<file path="config.mk">
export PLATFORM = ihp-sg13g2
export DESIGN_NAME = rdc_sequencer
export DESIGN_NICKNAME = d
export VERILOG_FILES = /design/src/rtl/rdc_sequencer.sv
export SDC_FILE = /design/constraint.sdc
export NUM_CORES = 1
export LEC_CHECK = 0
export BUFFER_PORTS_ARGS = -buffer_cell sg13g2_buf_4
export CORE_ASPECT_RATIO = 1.75
export CORE_MARGIN = 22
export CORE_UTILIZATION = 40
export DETAILED_ROUTE_END_ITERATION = 6
export PLACE_DENSITY_LB_ADDON = 0.3
export SLEW_MARGIN = 20
export SYNTH_ARGS = -nofsm -noshare
export SYNTH_HDL_FRONTEND = slang
export SYNTH_SLANG_ARGS = --single-unit
</file>
<file path="constraint.sdc">
create_clock -name clk_i -period 1.9 [get_ports clk_i]
set_clock_uncertainty 0.15 [all_clocks]
set_input_delay 0.095 -clock clk_i [delete_from_list [all_inputs] [get_ports clk_i]]
set_output_delay 0.095 -clock clk_i [all_outputs]
set_load 0.02 [all_outputs]
</file>
<file path="src/rtl/rdc_sequencer.sv">
// Arms the Request Duration Counter, captures its offender vector on interrupt,
// drains offender indices to software over valid/ready, then holds the RDC off.
module rdc_sequencer #(
  parameter  int N_CORES       = 4,
  parameter  int CORE_EVENTS   = 2,
  parameter  int HOLDOFF_WIDTH = 8,
  parameter  int CNT_WIDTH     = 16,
  localparam int N_EV          = N_CORES * CORE_EVENTS,
  localparam int ID_W          = (N_EV > 1) ? $clog2(N_EV) : 1
) (
  input  logic                     clk_i,
  input  logic                     rst_i,
  input  logic                     sw_enable_i,
  input  logic [HOLDOFF_WIDTH-1:0] holdoff_cycles_i,
  input  logic                     interruption_rdc_i,
  input  logic [N_EV-1:0]          interruption_vector_rdc_i,
  output logic                     rdc_enable_o,
  output logic                     irq_o,
  output logic                     evt_valid_o,
  input  logic                     evt_ready_i,
  output logic [ID_W-1:0]          evt_id_o,
  output logic [CNT_WIDTH-1:0]     episode_cnt_o,
  output logic                     busy_o
);

  typedef enum logic [2:0] {
    S_IDLE,
    S_ARM,
    S_CAPTURE,
    S_DRAIN,
    S_HOLDOFF
  } state_t;

  state_t                   state_q, state_d;
  logic [N_EV-1:0]          pending_q, pending_d;
  logic [HOLDOFF_WIDTH-1:0] hold_q, hold_d;
  logic [CNT_WIDTH-1:0]     episode_d;
  logic                     rdc_enable_d, irq_d, evt_valid_d;
  logic [ID_W-1:0]          evt_id_d;

  // Index of the lowest set bit; zero when the vector is empty.
  function automatic logic [ID_W-1:0] lowest_set(input logic [N_EV-1:0] vec);
    lowest_set = '0;
    for (int i = N_EV - 1; i >= 0; i--) begin
      if (vec[i]) lowest_set = ID_W'(i);
    end
  endfunction

  // NOTE: every signal driven here gets a default first so no latch is inferred;
  // blocking assignments are correct in combinational logic, sequential state uses <=.
  always_comb begin
    state_d   = state_q;
    pending_d = pending_q;
    hold_d    = hold_q;
    episode_d = episode_cnt_o;

    if (!sw_enable_i) begin
      state_d   = S_IDLE;
      pending_d = '0;
    end else begin
      unique case (state_q)
        S_IDLE: state_d = S_ARM;
        S_ARM: begin
          if (interruption_rdc_i) state_d = S_CAPTURE;
        end
        S_CAPTURE: begin
          // The RDC vector is still valid in this cycle only.
          pending_d = interruption_vector_rdc_i;
          if (episode_cnt_o != '1) episode_d = episode_cnt_o + CNT_WIDTH'(1);
          state_d = (|interruption_vector_rdc_i) ? S_DRAIN : S_HOLDOFF;
        end
        S_DRAIN: begin
          if (evt_ready_i) begin
            pending_d = pending_q & ~(N_EV'(1) << evt_id_o);
            if (pending_d == '0) state_d = S_HOLDOFF;
          end
        end
        S_HOLDOFF: begin
          if (hold_q == '0) state_d = S_ARM;
          else              hold_d  = hold_q - HOLDOFF_WIDTH'(1);
        end
        default: state_d = S_IDLE;
      endcase
    end

    // Hold-off length is sampled once, on the edge that enters HOLDOFF.
    if (state_d == S_HOLDOFF && state_q != S_HOLDOFF) hold_d = holdoff_cycles_i;

    rdc_enable_d = (state_d == S_ARM);
    irq_d        = (state_d == S_DRAIN);
    evt_valid_d  = (state_d == S_DRAIN);
    evt_id_d     = (state_d == S_DRAIN) ? lowest_set(pending_d) : '0;
  end

  // NOTE: reset is synchronous and clears the pending vector as well, so offenders
  // captured before a reset can never be presented afterwards.
  always_ff @(posedge clk_i) begin
    if (rst_i) begin
      state_q       <= S_IDLE;
      pending_q     <= '0;
      hold_q        <= '0;
      episode_cnt_o <= '0;
      rdc_enable_o  <= 1'b0;
      irq_o         <= 1'b0;
      evt_valid_o   <= 1'b0;
      evt_id_o      <= '0;
    end else begin
      state_q       <= state_d;
      pending_q     <= pending_d;
      hold_q        <= hold_d;
      episode_cnt_o <= episode_d;
      rdc_enable_o  <= rdc_enable_d;
      irq_o         <= irq_d;
      evt_valid_o   <= evt_valid_d;
      evt_id_o      <= evt_id_d;
    end
  end

  assign busy_o = (state_q == S_CAPTURE) || (state_q == S_DRAIN) || (state_q == S_HOLDOFF);

endmodule

</file>
==> flow_metrics.py, run 1 <==
metrics = {
    "status": {
        "status": "complete, no violations",
    },
    "worst_setup_path": {
        "crit_chain": "buf_1, nor2b_1, a221oi_1, nor2_1, and4_1, nor2_2, o21ai_1",
        "critPathArrivalTime_ns": 1.47,
        "required_ns": 1.79,
        "cp-end-kind": "flop",
        "cp_slowest_cell": "and4_1",
        "crit_family": "simple AND/OR/NAND/NOR gates",
        "cp_max_fo": 8,
        "critical_path_class": "reg2reg",
        "crit_path_max_incr_delay_ns": 0.30,
        "start_kind": "flop",
        "crit_buf_inv": 1,
    },
    "yosys": {
        "synth_area_leader_cell": "dfrbpq_1",
        "synth_comb_area_leader": "simple AND/OR/NAND/NOR gates",
        "synth_top_cell_area_share_pct": 43.1,
        "synth_seq_cells": 40,
        "yosysWarnings": 1,
        "synth_seq_area_share_pct": 43.1,
        "synth_area_leaders": "dfrbpq_1 43%, nor2_1 5.7%, o21ai_1 5.2%",
        "synth_flop_cell": "dfrbpq_1",
        "synthesis.area_mm2": 0.00455,
        "syn_avg_cell_area_um2": 14.9,
        "synth_cell_types": 39,
        "synthMuxAreaShare_pct": 2.03,
        "postSynthCellCount": 306,
        "yosysMostFrequentCell": "dfrbpq_1",
        "synth-compound-area-share_pct": 11.5,
        "synth-simple-area-share_pct": 32.8,
        "synth_xor_area_share_pct": 3.83,
        "netlist_top_cells_count": "40 x dfrbpq_1, 36 x nor2_1, 26 x o21ai_1",
    },
    "cts": {
        "clockBufferDepth": 2,
        "post_cts.repair.setup_buffers": 0,
        "h-tree-depth": 3,
        "numCtsBuffers": 9,
        "root_buffer": "buf_8",
        "cts.hold.buffers_added": 0,
        "clkLatencyLatePin_ns": 0.17,
        "cts_tree": "built",
        "cts.sinks": 40,
        "cts.repair.resized": 0,
        "clk_pin_slew_ns": 0.03,
    },
    "place": {
        "dp_hpwl_mm": 7.44,
        "place_congestion": 0.527,
        "portBuffers": 43,
        "dpl.cell_count": 388,
    },
    "detailed_routing": {
        "wl_metal4_um": 423,
        "highest_layer": "Metal4",
        "antenna_left": 0,
        "vias": 2361,
        "dr.pass1.iters": 4,
        "drc_errors": 0,
        "wl_metal2_mm": 5.05,
        "routedWlPerCell_um": 23.2,
        "viasPerCell": 5.95,
        "drt-total-wl_mm": 9.21,
        "wl_metal3_mm": 3.74,
        "drt-initial-drc-count": 97,
    },
    "power_and_ir_drop": {
        "p_leak_nw": 372,
        "power_w": 0.00180,
        "pwr_density_cell_mw_per_mm2": 322,
        "ir_drop_uv": 4240,
    },
    "timing": {
        "finalCritPeriodShare_pct": 83.4,
        "worstMarginPinSlew_ns": 0.387,
        "slew_viol_final": 0,
        "layout_min_cycle_time_ns": 1.59,
        "setup_viol": 0,
        "relSlewSlack_pct": 84.6,
        "drv_fanout": 0,
        "fmax_mhz": 631,
        "hold_violations": 0,
        "grt_setup_unrepaired": "no",
        "finalSetupTns_ns": 0,
    },
    "final_layout": {
        "final_cell_count_no_fill": 397,
        "area_growth_pct": 22.7,
        "nNetsFinal": 420,
        "nFillCells": 696,
        "multiInputGateArea_mm2": 0.00228,
        "diodes": 0,
        "seq_area_mm2": 0.00196,
        "layout-drive-gt1-share_pct": 16.1,
    },
    "run": {
        "cap_viol_max_count": 0,
    },
    "grt": {
        "grt_max_degree": 9,
        "grt_overflow": 0,
        "first_global_vias": 2293,
        "antenna_found_initial": 0,
        "grt_pass1_wl_mm": 14.4,
        "grtUsageTotal_pct": 5.69,
    },
    "floorplanning": {
        "placementRows": 37,
        "pin_count": 44,
        "start_util_pct": 40.6,
        "dieArea_mm2": 0.0231,
        "n_tap_cell": 0,
        "die-width_um": 125,
        "die_y_um": 185,
        "core_area_mm2": 0.0112,
    },
    "worst_hold_path": {
        "hp-class": "in2reg",
    },
}
[kinds of logic after synthesis]
logic type,after synthesis
compound gates,55
xor+xnor,12
buf+inv,34
flops,40
mux,5
other cells,1
simple gates,159
[worst reg2reg max path, stage by stage (launching register included)]
cell and delay [ns]:
dfrbpq_1 0.18, buf_1 0.16, nor2b_1 0.19, a221oi_1 0.14, nor2_1 0.14, and4_1 0.30
nor2_2 0.09, o21ai_1 0.10
[routing by layer]
layer	vias to the layer above	global-route usage, %
Metal1	1242	-
Metal2	1052	15.6
Metal3	67	7.93
Metal4	0	0.354
Metal5	-	0
[state kept, by name, indices dropped and copies added, names as in the netlist]
signal,flops
episode_cnt_o,16
evt_id_o,3
evt_valid_o,1
hold_q,8
pending_q,8
rdc_enable_o,1
state_q,3
[cell type report]
type                       count  area share (%)
clock buffer                   9            3.80
inverter                      18            1.79
multi-input combinational    231            40.9
sequential                    40            35.1
tie                           40            5.20
timing repair buffer          59            13.3
[metrics by stage]
stage / area (um^2) / hold WS, ns / utilization, % / setup slack, ns
2_1_floorplan: 4830 / 0.0843 / - / 0.499
3_3_place_gp: 5370 / 0.134 / 47.9 / 0.376
3_5_place_dp: 5370 / 0.151 / 47.9 / 0.351
4_1_cts: 5580 / 0.00705 / 49.8 / 0.338
5_1_grt: 5580 / 0.0173 / 49.8 / 0.194
6_report: 5580 / 0.0158 / 49.8 / 0.315
[where the power goes]
group / internal [W] / switching, W
clock: 0.000347 / 0.000219
combinational: 0.0000362 / 0.0000479
sequential: 0.00115 / 0.00000377
[final timing paths]
| kind | startpoint | end | slack (ns) | cells past startpoint |
|---|---|---|---|---|
| setup / recovery | evt_id_o[2] | hold_q[7] | 0.31 | 7 |
| hold / removal | holdoff_cycles_i[0] | hold_q[0] | 0.02 | 3 |
| setup reg to reg | evt_id_o[2] | hold_q[7] | 0.31 | 7 |
| hold reg to reg | hold_q[7] | hold_q[7] | 0.15 | 2 |
[layout by cell type (no fill, tap or decap), drive strengths merged]
cell / netlist / layout
buf: 15 / 68
nand3b: 4 / 4
o21ai: 26 / 26
nor3: 15 / 15
or3: 2 / 2
nor2: 37 / 37
nand3: 18 / 18
a221oi: 2 / 2
xnor2: 12 / 12
nand2: 21 / 21
nor4: 10 / 10
and3: 2 / 2
nor2b: 7 / 7
a21o: 1 / 1
mux2: 5 / 5
nand2b: 11 / 11
inv: 18 / 18
or2: 4 / 4
dfrbpq: 40 / 40
tiehi: 1 / 40
or4: 2 / 2
and4: 5 / 5
a21oi: 20 / 20
a22oi: 6 / 6
and2: 10 / 10
nand4: 11 / 11
(Power assumes the default switching activity.)
==> run 2: changes to the inputs <==
- clock period: 1.9 -> 1.45 ns (I/O delays scaled with it)
==> run 2 against run 1 <==
Sequential share of layout area is 2.0 points lower. Sequential power is 31% higher. Final area grew 6.6%. Via count up 4.0%. Worst setup slack worse by 0.28 ns. Clock power is 29% higher. Critical endpoint is now evt_id_o[2]. Cell count increased by 9.1%. Die area unchanged. Power is 31% higher. Worst hold slack improved by 0.00080 ns. Non-clock buffer count grew 36. Register-to-register slack lost 0.28 ns.
==> flow_metrics.py, run 2 (synthesis gave the netlist of run 1 again) <==
metrics = {
    "timing": {
        "layout_min_cycle_time_ns": 1.41,
        "slew_viol_final": 0,
        "finalCritPeriodShare_pct": 97.4,
        "drv_fanout": 0,
        "hold_violations": 0,
        "setup_viol": 0,
        "grt_setup_unrepaired": "yes",
        "fmax_mhz": 708,
        "relSlewSlack_pct": 89.5,
        "finalSetupTns_ns": 0,
        "worstMarginPinSlew_ns": 0.264,
    },
    "cts": {
        "cts.sinks": 40,
        "root_buffer": "buf_8",
        "clk_pin_slew_ns": 0.03,
        "clkLatencyLatePin_ns": 0.17,
        "clockBufferDepth": 2,
        "numCtsBuffers": 9,
        "h-tree-depth": 3,
        "cts_tree": "built",
    },
    "detailed_routing": {
        "drt-total-wl_mm": 9.70,
        "viasPerCell": 5.67,
        "antenna_left": 0,
        "dr.pass1.iters": 4,
        "drt-initial-drc-count": 170,
        "drc_errors": 0,
        "vias": 2455,
        "routedWlPerCell_um": 22.4,
    },
    "power_and_ir_drop": {
        "p_leak_nw": 356,
        "pwr_density_cell_mw_per_mm2": 397,
        "clkPwrFrac_pct": 31.0,
        "ir_drop_uv": 5490,
        "p_comb_share_pct": 5.3,
        "swShare_pct": 14.7,
        "power_w": 0.00236,
        "p_seq_share_pct": 63.7,
        "p_sw_w": 0.000348,
        "p_int_w": 0.00201,
    },
    "final_layout": {
        "final_cell_mix": "44 x buf_4, 41 x buf_1, 40 x tiehi, 35 x nor2_1, 33 x dfrbpq_1",
        "nNetsFinal": 456,
        "final_cell_count_no_fill": 433,
        "largest_register_ffs": 16,
        "layout-drive-gt1-share_pct": 20.3,
        "diodes": 0,
        "area_growth_pct": 30.9,
        "nFillCells": 663,
        "fin_util_pct": 53.1,
        "largest_register": "episode_cnt_o",
        "layout_commonest_cell": "buf_4",
        "reg_top3": "episode_cnt_o: 16 flops, hold_q: 8 flops, pending_q: 8 flops",
    },
    "worst_setup_path": {
        "cp-end-kind": "flop",
        "cp_max_fo": 4,
        "critPathArrivalTime_ns": 1.30,
        "start_kind": "flop",
        "critical_path_class": "reg2reg",
        "required_ns": 1.34,
    },
    "floorplanning": {
        "start_util_pct": 40.6,
        "die-width_um": 125,
        "core_area_mm2": 0.0112,
        "pin_count": 44,
        "die_y_um": 185,
        "placementRows": 37,
        "n_tap_cell": 0,
        "dieArea_mm2": 0.0231,
    },
    "run": {
        "cap_viol_max_count": 0,
    },
    "status": {
        "status": "complete, no violations",
    },
    "grt": {
        "grt_overflow": 0,
        "grtUsageTotal_pct": 6.07,
        "grt_max_degree": 9,
        "antenna_found_initial": 0,
        "grt_pass1_wl_mm": 15.2,
        "first_global_vias": 2391,
    },
    "worst_hold_path": {
        "hp-class": "in2reg",
    },
    "place": {
        "place_congestion": 0.530,
        "portBuffers": 43,
        "dp_hpwl_mm": 7.75,
        "dpl.cell_count": 412,
    },
}
-- run 2: cell types whose count changed in the layout (fill, tap and decap cells not counted), sizes merged --
cell / before / now
dlygate4sd3: 0 / 1
buf: 68 / 103
-- run 2: routing by layer --
layer	GRT usage [%]	wire length, um	vias to the layer above
Metal1	-	-	1321
Metal2	17.4	5620	1066
Metal5	0	0	-
Metal3	8.07	3680	68
Metal4	0.125	396	0
-- run 2: worst max-delay path: stages (launching register included) --
cell and delay, ns:
dfrbpq_2 0.20, nand3b_1 0.15, buf_1 0.10, nor4_1 0.11
o21ai_1 0.14, nor3_2 0.16, nand3b_1 0.17, nor4_2 0.10
-- run 2: layout make-up --
type / instances / area, um^2 / share of cell area [%]
multi-input cells: 231 / 2330 / 39.2
clock buffers: 9 / 212 / 3.56
tie cells: 40 / 290 / 4.88
inverters: 18 / 99.8 / 1.68
repair buffers: 95 / 1050 / 17.6
flip-flops and latches: 40 / 1970 / 33.1
-- run 2: path summary, 6_finish.rpt --
check / startpoint / to / slack, ns / cells after the start
worst max-delay path: state_q[1] / evt_id_o[2] / 0.04 / 7
worst min-delay path: interruption_rdc_i / state_q[1] / 0.02 / 4
worst max register to register: state_q[1] / evt_id_o[2] / 0.04 / 7
worst min register to register: hold_q[7] / hold_q[7] / 0.14 / 2
-- run 2: what timing repair did --
item | 4_1_cts | 5_1_grt
hold buffers | 1 | 0
endpoints found under the hold margin | 1 | 0
pin swaps | 1 | 10
resized for setup | 1 | 16
setup endpoints to repair | 8 | 18
setup buffers | 2 | 9
-- run 2: power by group through the flow --
stage	Sequential [W]	Clock [W]	Combinational [W]
finish	0.00151	0.000732	0.000125
global route	0.00150	0.000802	0.000138
CTS	0.00150	0.000759	0.000121
detailed placement	0.00152	0	0.000118
global placement	0.00152	0	0.000118
floorplan	0.00152	0	0.0000631
-- run 2: stage by stage --
step / area (um^2) / hold slack (ns) / worst slack (ns)
floorplan: 4830 / 0.0618 / 0.0492
global placement: 5580 / 0.138 / 0.00154
detailed placement: 5580 / 0.132 / 0.00205
CTS: 5820 / 0.000109 / 0.00825
global route: 5950 / 0.0291 / -0.0489
finish: 5950 / 0.0166 / 0.0373
==> run 3: changes to the inputs <==
- SKIP_CTS_REPAIR_TIMING: not set -> 1
- clock period: 1.45 -> 1.33 ns (I/O delays scaled with it)
==> run 3 against run 2 <==
The flow now finishes with violations (negative hold slack, negative setup slack). Largest power group unchanged. Critical path depth rose by 2. Highest routed layer unchanged. Die area unchanged. Cell count is 11% higher.
==> flow_metrics.py, run 3 (synthesis gave the netlist of run 1 again) <==
metrics = {
    "status": {
        "status": "finished, violations left",
        "violations": "negative hold slack, negative setup slack",
    },
    "timing": {
        "finalCritPeriodShare_pct": 108,
        "layout_min_cycle_time_ns": 1.43,
        "setup_viol": 14,
        "fmax_mhz": 698,
        "timing.final.ws_setup_ns": -0.103,
        "hold_violations": 1,
        "slew_viol_final": 0,
        "worstMarginPinSlew_ns": 0.230,
        "whs_ns": -0.0136,
        "grt_setup_unrepaired": "yes",
        "finalSetupTns_ns": -1.07,
        "relSlewSlack_pct": 90.8,
        "drv_fanout": 0,
    },
    "worst_setup_path": {
        "cpMostUsedCell": "buf_1",
        "crit_chain": "buf_1, buf_1, nor4_2, or3_1, buf_1, nand4_1, buf_2, nand3b_1, nor4_2",
        "cp-end-kind": "flop",
        "cp_slowest_cell": "dfrbpq_2",
        "start_kind": "flop",
        "critical_path_class": "reg2reg",
        "crit_path_max_incr_delay_ns": 0.21,
        "critPathArrivalTime_ns": 1.33,
        "cp_max_fo": 6,
        "required_ns": 1.22,
    },
    "cts": {
        "cts_tree": "built",
        "clkLatencyLatePin_ns": 0.18,
        "clk_pin_slew_ns": 0.03,
        "numCtsBuffers": 9,
        "cts.sinks": 40,
        "root_buffer": "buf_8",
        "h-tree-depth": 3,
        "clockBufferDepth": 2,
    },
    "final_layout": {
        "final_cell_mix": "84 x buf_1, 46 x buf_4, 40 x tiehi, 32 x nor2_1, 28 x dfrbpq_1",
        "area_growth_pct": 41.7,
        "largest_register_ffs": 16,
        "fin_util_pct": 57.5,
        "nNetsFinal": 497,
        "diodes": 0,
        "nFillCells": 664,
        "layout-drive-gt1-share_pct": 23.5,
        "layout_commonest_cell": "buf_1",
        "largest_register": "episode_cnt_o",
        "fin_area_mm2": 0.00645,
        "reg_top3": "episode_cnt_o: 16 flops, hold_q: 8 flops, pending_q: 8 flops",
    },
    "grt": {
        "grt_overflow": 0,
        "antenna_found_initial": 0,
        "grt_pass1_wl_mm": 15.9,
        "grtUsageTotal_pct": 6.35,
        "first_global_vias": 2499,
        "grt_max_degree": 9,
    },
    "detailed_routing": {
        "wl_metal4_um": 554,
        "antenna_left": 0,
        "routedWlPerCell_um": 21.5,
        "wl_metal2_mm": 6.08,
        "drt-total-wl_mm": 10.3,
        "drc_errors": 0,
        "wl_metal3_mm": 3.69,
        "vias": 2581,
        "dr.pass1.iters": 4,
        "drt-initial-drc-count": 162,
        "viasPerCell": 5.37,
    },
    "power_and_ir_drop": {
        "ir_drop_uv": 4530,
        "power_w": 0.00268,
        "pwr_density_cell_mw_per_mm2": 415,
        "p_leak_nw": 326,
    },
    "floorplanning": {
        "pin_count": 44,
        "placementRows": 37,
        "n_tap_cell": 0,
        "core_area_mm2": 0.0112,
        "dieArea_mm2": 0.0231,
        "start_util_pct": 40.6,
        "die_y_um": 185,
        "die-width_um": 125,
    },
    "place": {
        "portBuffers": 43,
        "place_congestion": 0.532,
        "place_area_mm2": 0.00584,
        "dp_hpwl_mm": 8.16,
    },
    "worst_hold_path": {
        "hp-class": "in2reg",
    },
    "run": {
        "cap_viol_max_count": 0,
    },
}
run 3: cell types whose count changed in the layout (fill, tap and decap cells not counted), moves of 3 or more:
cell / change
buf_1: +43
dfrbpq_2: +5
dfrbpq_1: -5
nor2_1: -3
nor2_2: +3
nor4_1: -3
nor3_1: -5
nor4_2: +3
nor3_2: +5
run 3: power by group:
part | switching, W | internal (W)
logic | 0.0000776 | 0.0000660
registers | 0.00000295 | 0.00164
clock network | 0.000337 | 0.000555
run 3: worst max-delay path: cells and delay by family, from the launching register on:
family,cells,cell delay (ns)
AND/OR/NAND/NOR,5,0.53
buffers and inverters,4,0.40
flip-flops,1,0.21
run 3: metrics by stage:
| step | cells | worst slack (ns) |
|---|---|---|
| finish | 481 | -0.103 |
| detailed placement | 441 | -0.156 |
| CTS | 457 | -0.168 |
| global placement | 441 | -0.153 |
| floorplan | 345 | -0.0278 |
| global route | 481 | -0.203 |
run 3: per-layer routing:
| metal | vias up | global-route usage [%] | part of all wire, % |
|---|---|---|---|
| Metal1 | 1405 | - | - |
| Metal2 | 1104 | 18.5 | 59 |
| Metal3 | 72 | 8.07 | 36 |
| Metal4 | 0 | 0.292 | 5.4 |
| Metal5 | - | 0 | 0 |
run 3: final timing paths:
path,start,endpoint,slack [ns],depth (start not counted)
setup reg to reg,evt_id_o[0],evt_id_o[2],-0.10,9
hold / removal,holdoff_cycles_i[0],hold_q[0],-0.01,3
hold reg to reg,hold_q[7],hold_q[7],0.16,2
setup / recovery,evt_id_o[0],evt_id_o[2],-0.10,9
run 3: layout make-up:
| cell class | instances | area, um^2 | area share (%) |
|---|---|---|---|
| clock buffers | 16 | 263 | 4.08 |
| inverters | 18 | 99.8 | 1.55 |
| repair buffers | 136 | 1390 | 21.5 |
| multi-input cells | 231 | 2430 | 37.6 |
| tie cells | 40 | 290 | 4.50 |
| flip-flops and latches | 40 | 1980 | 30.7 |
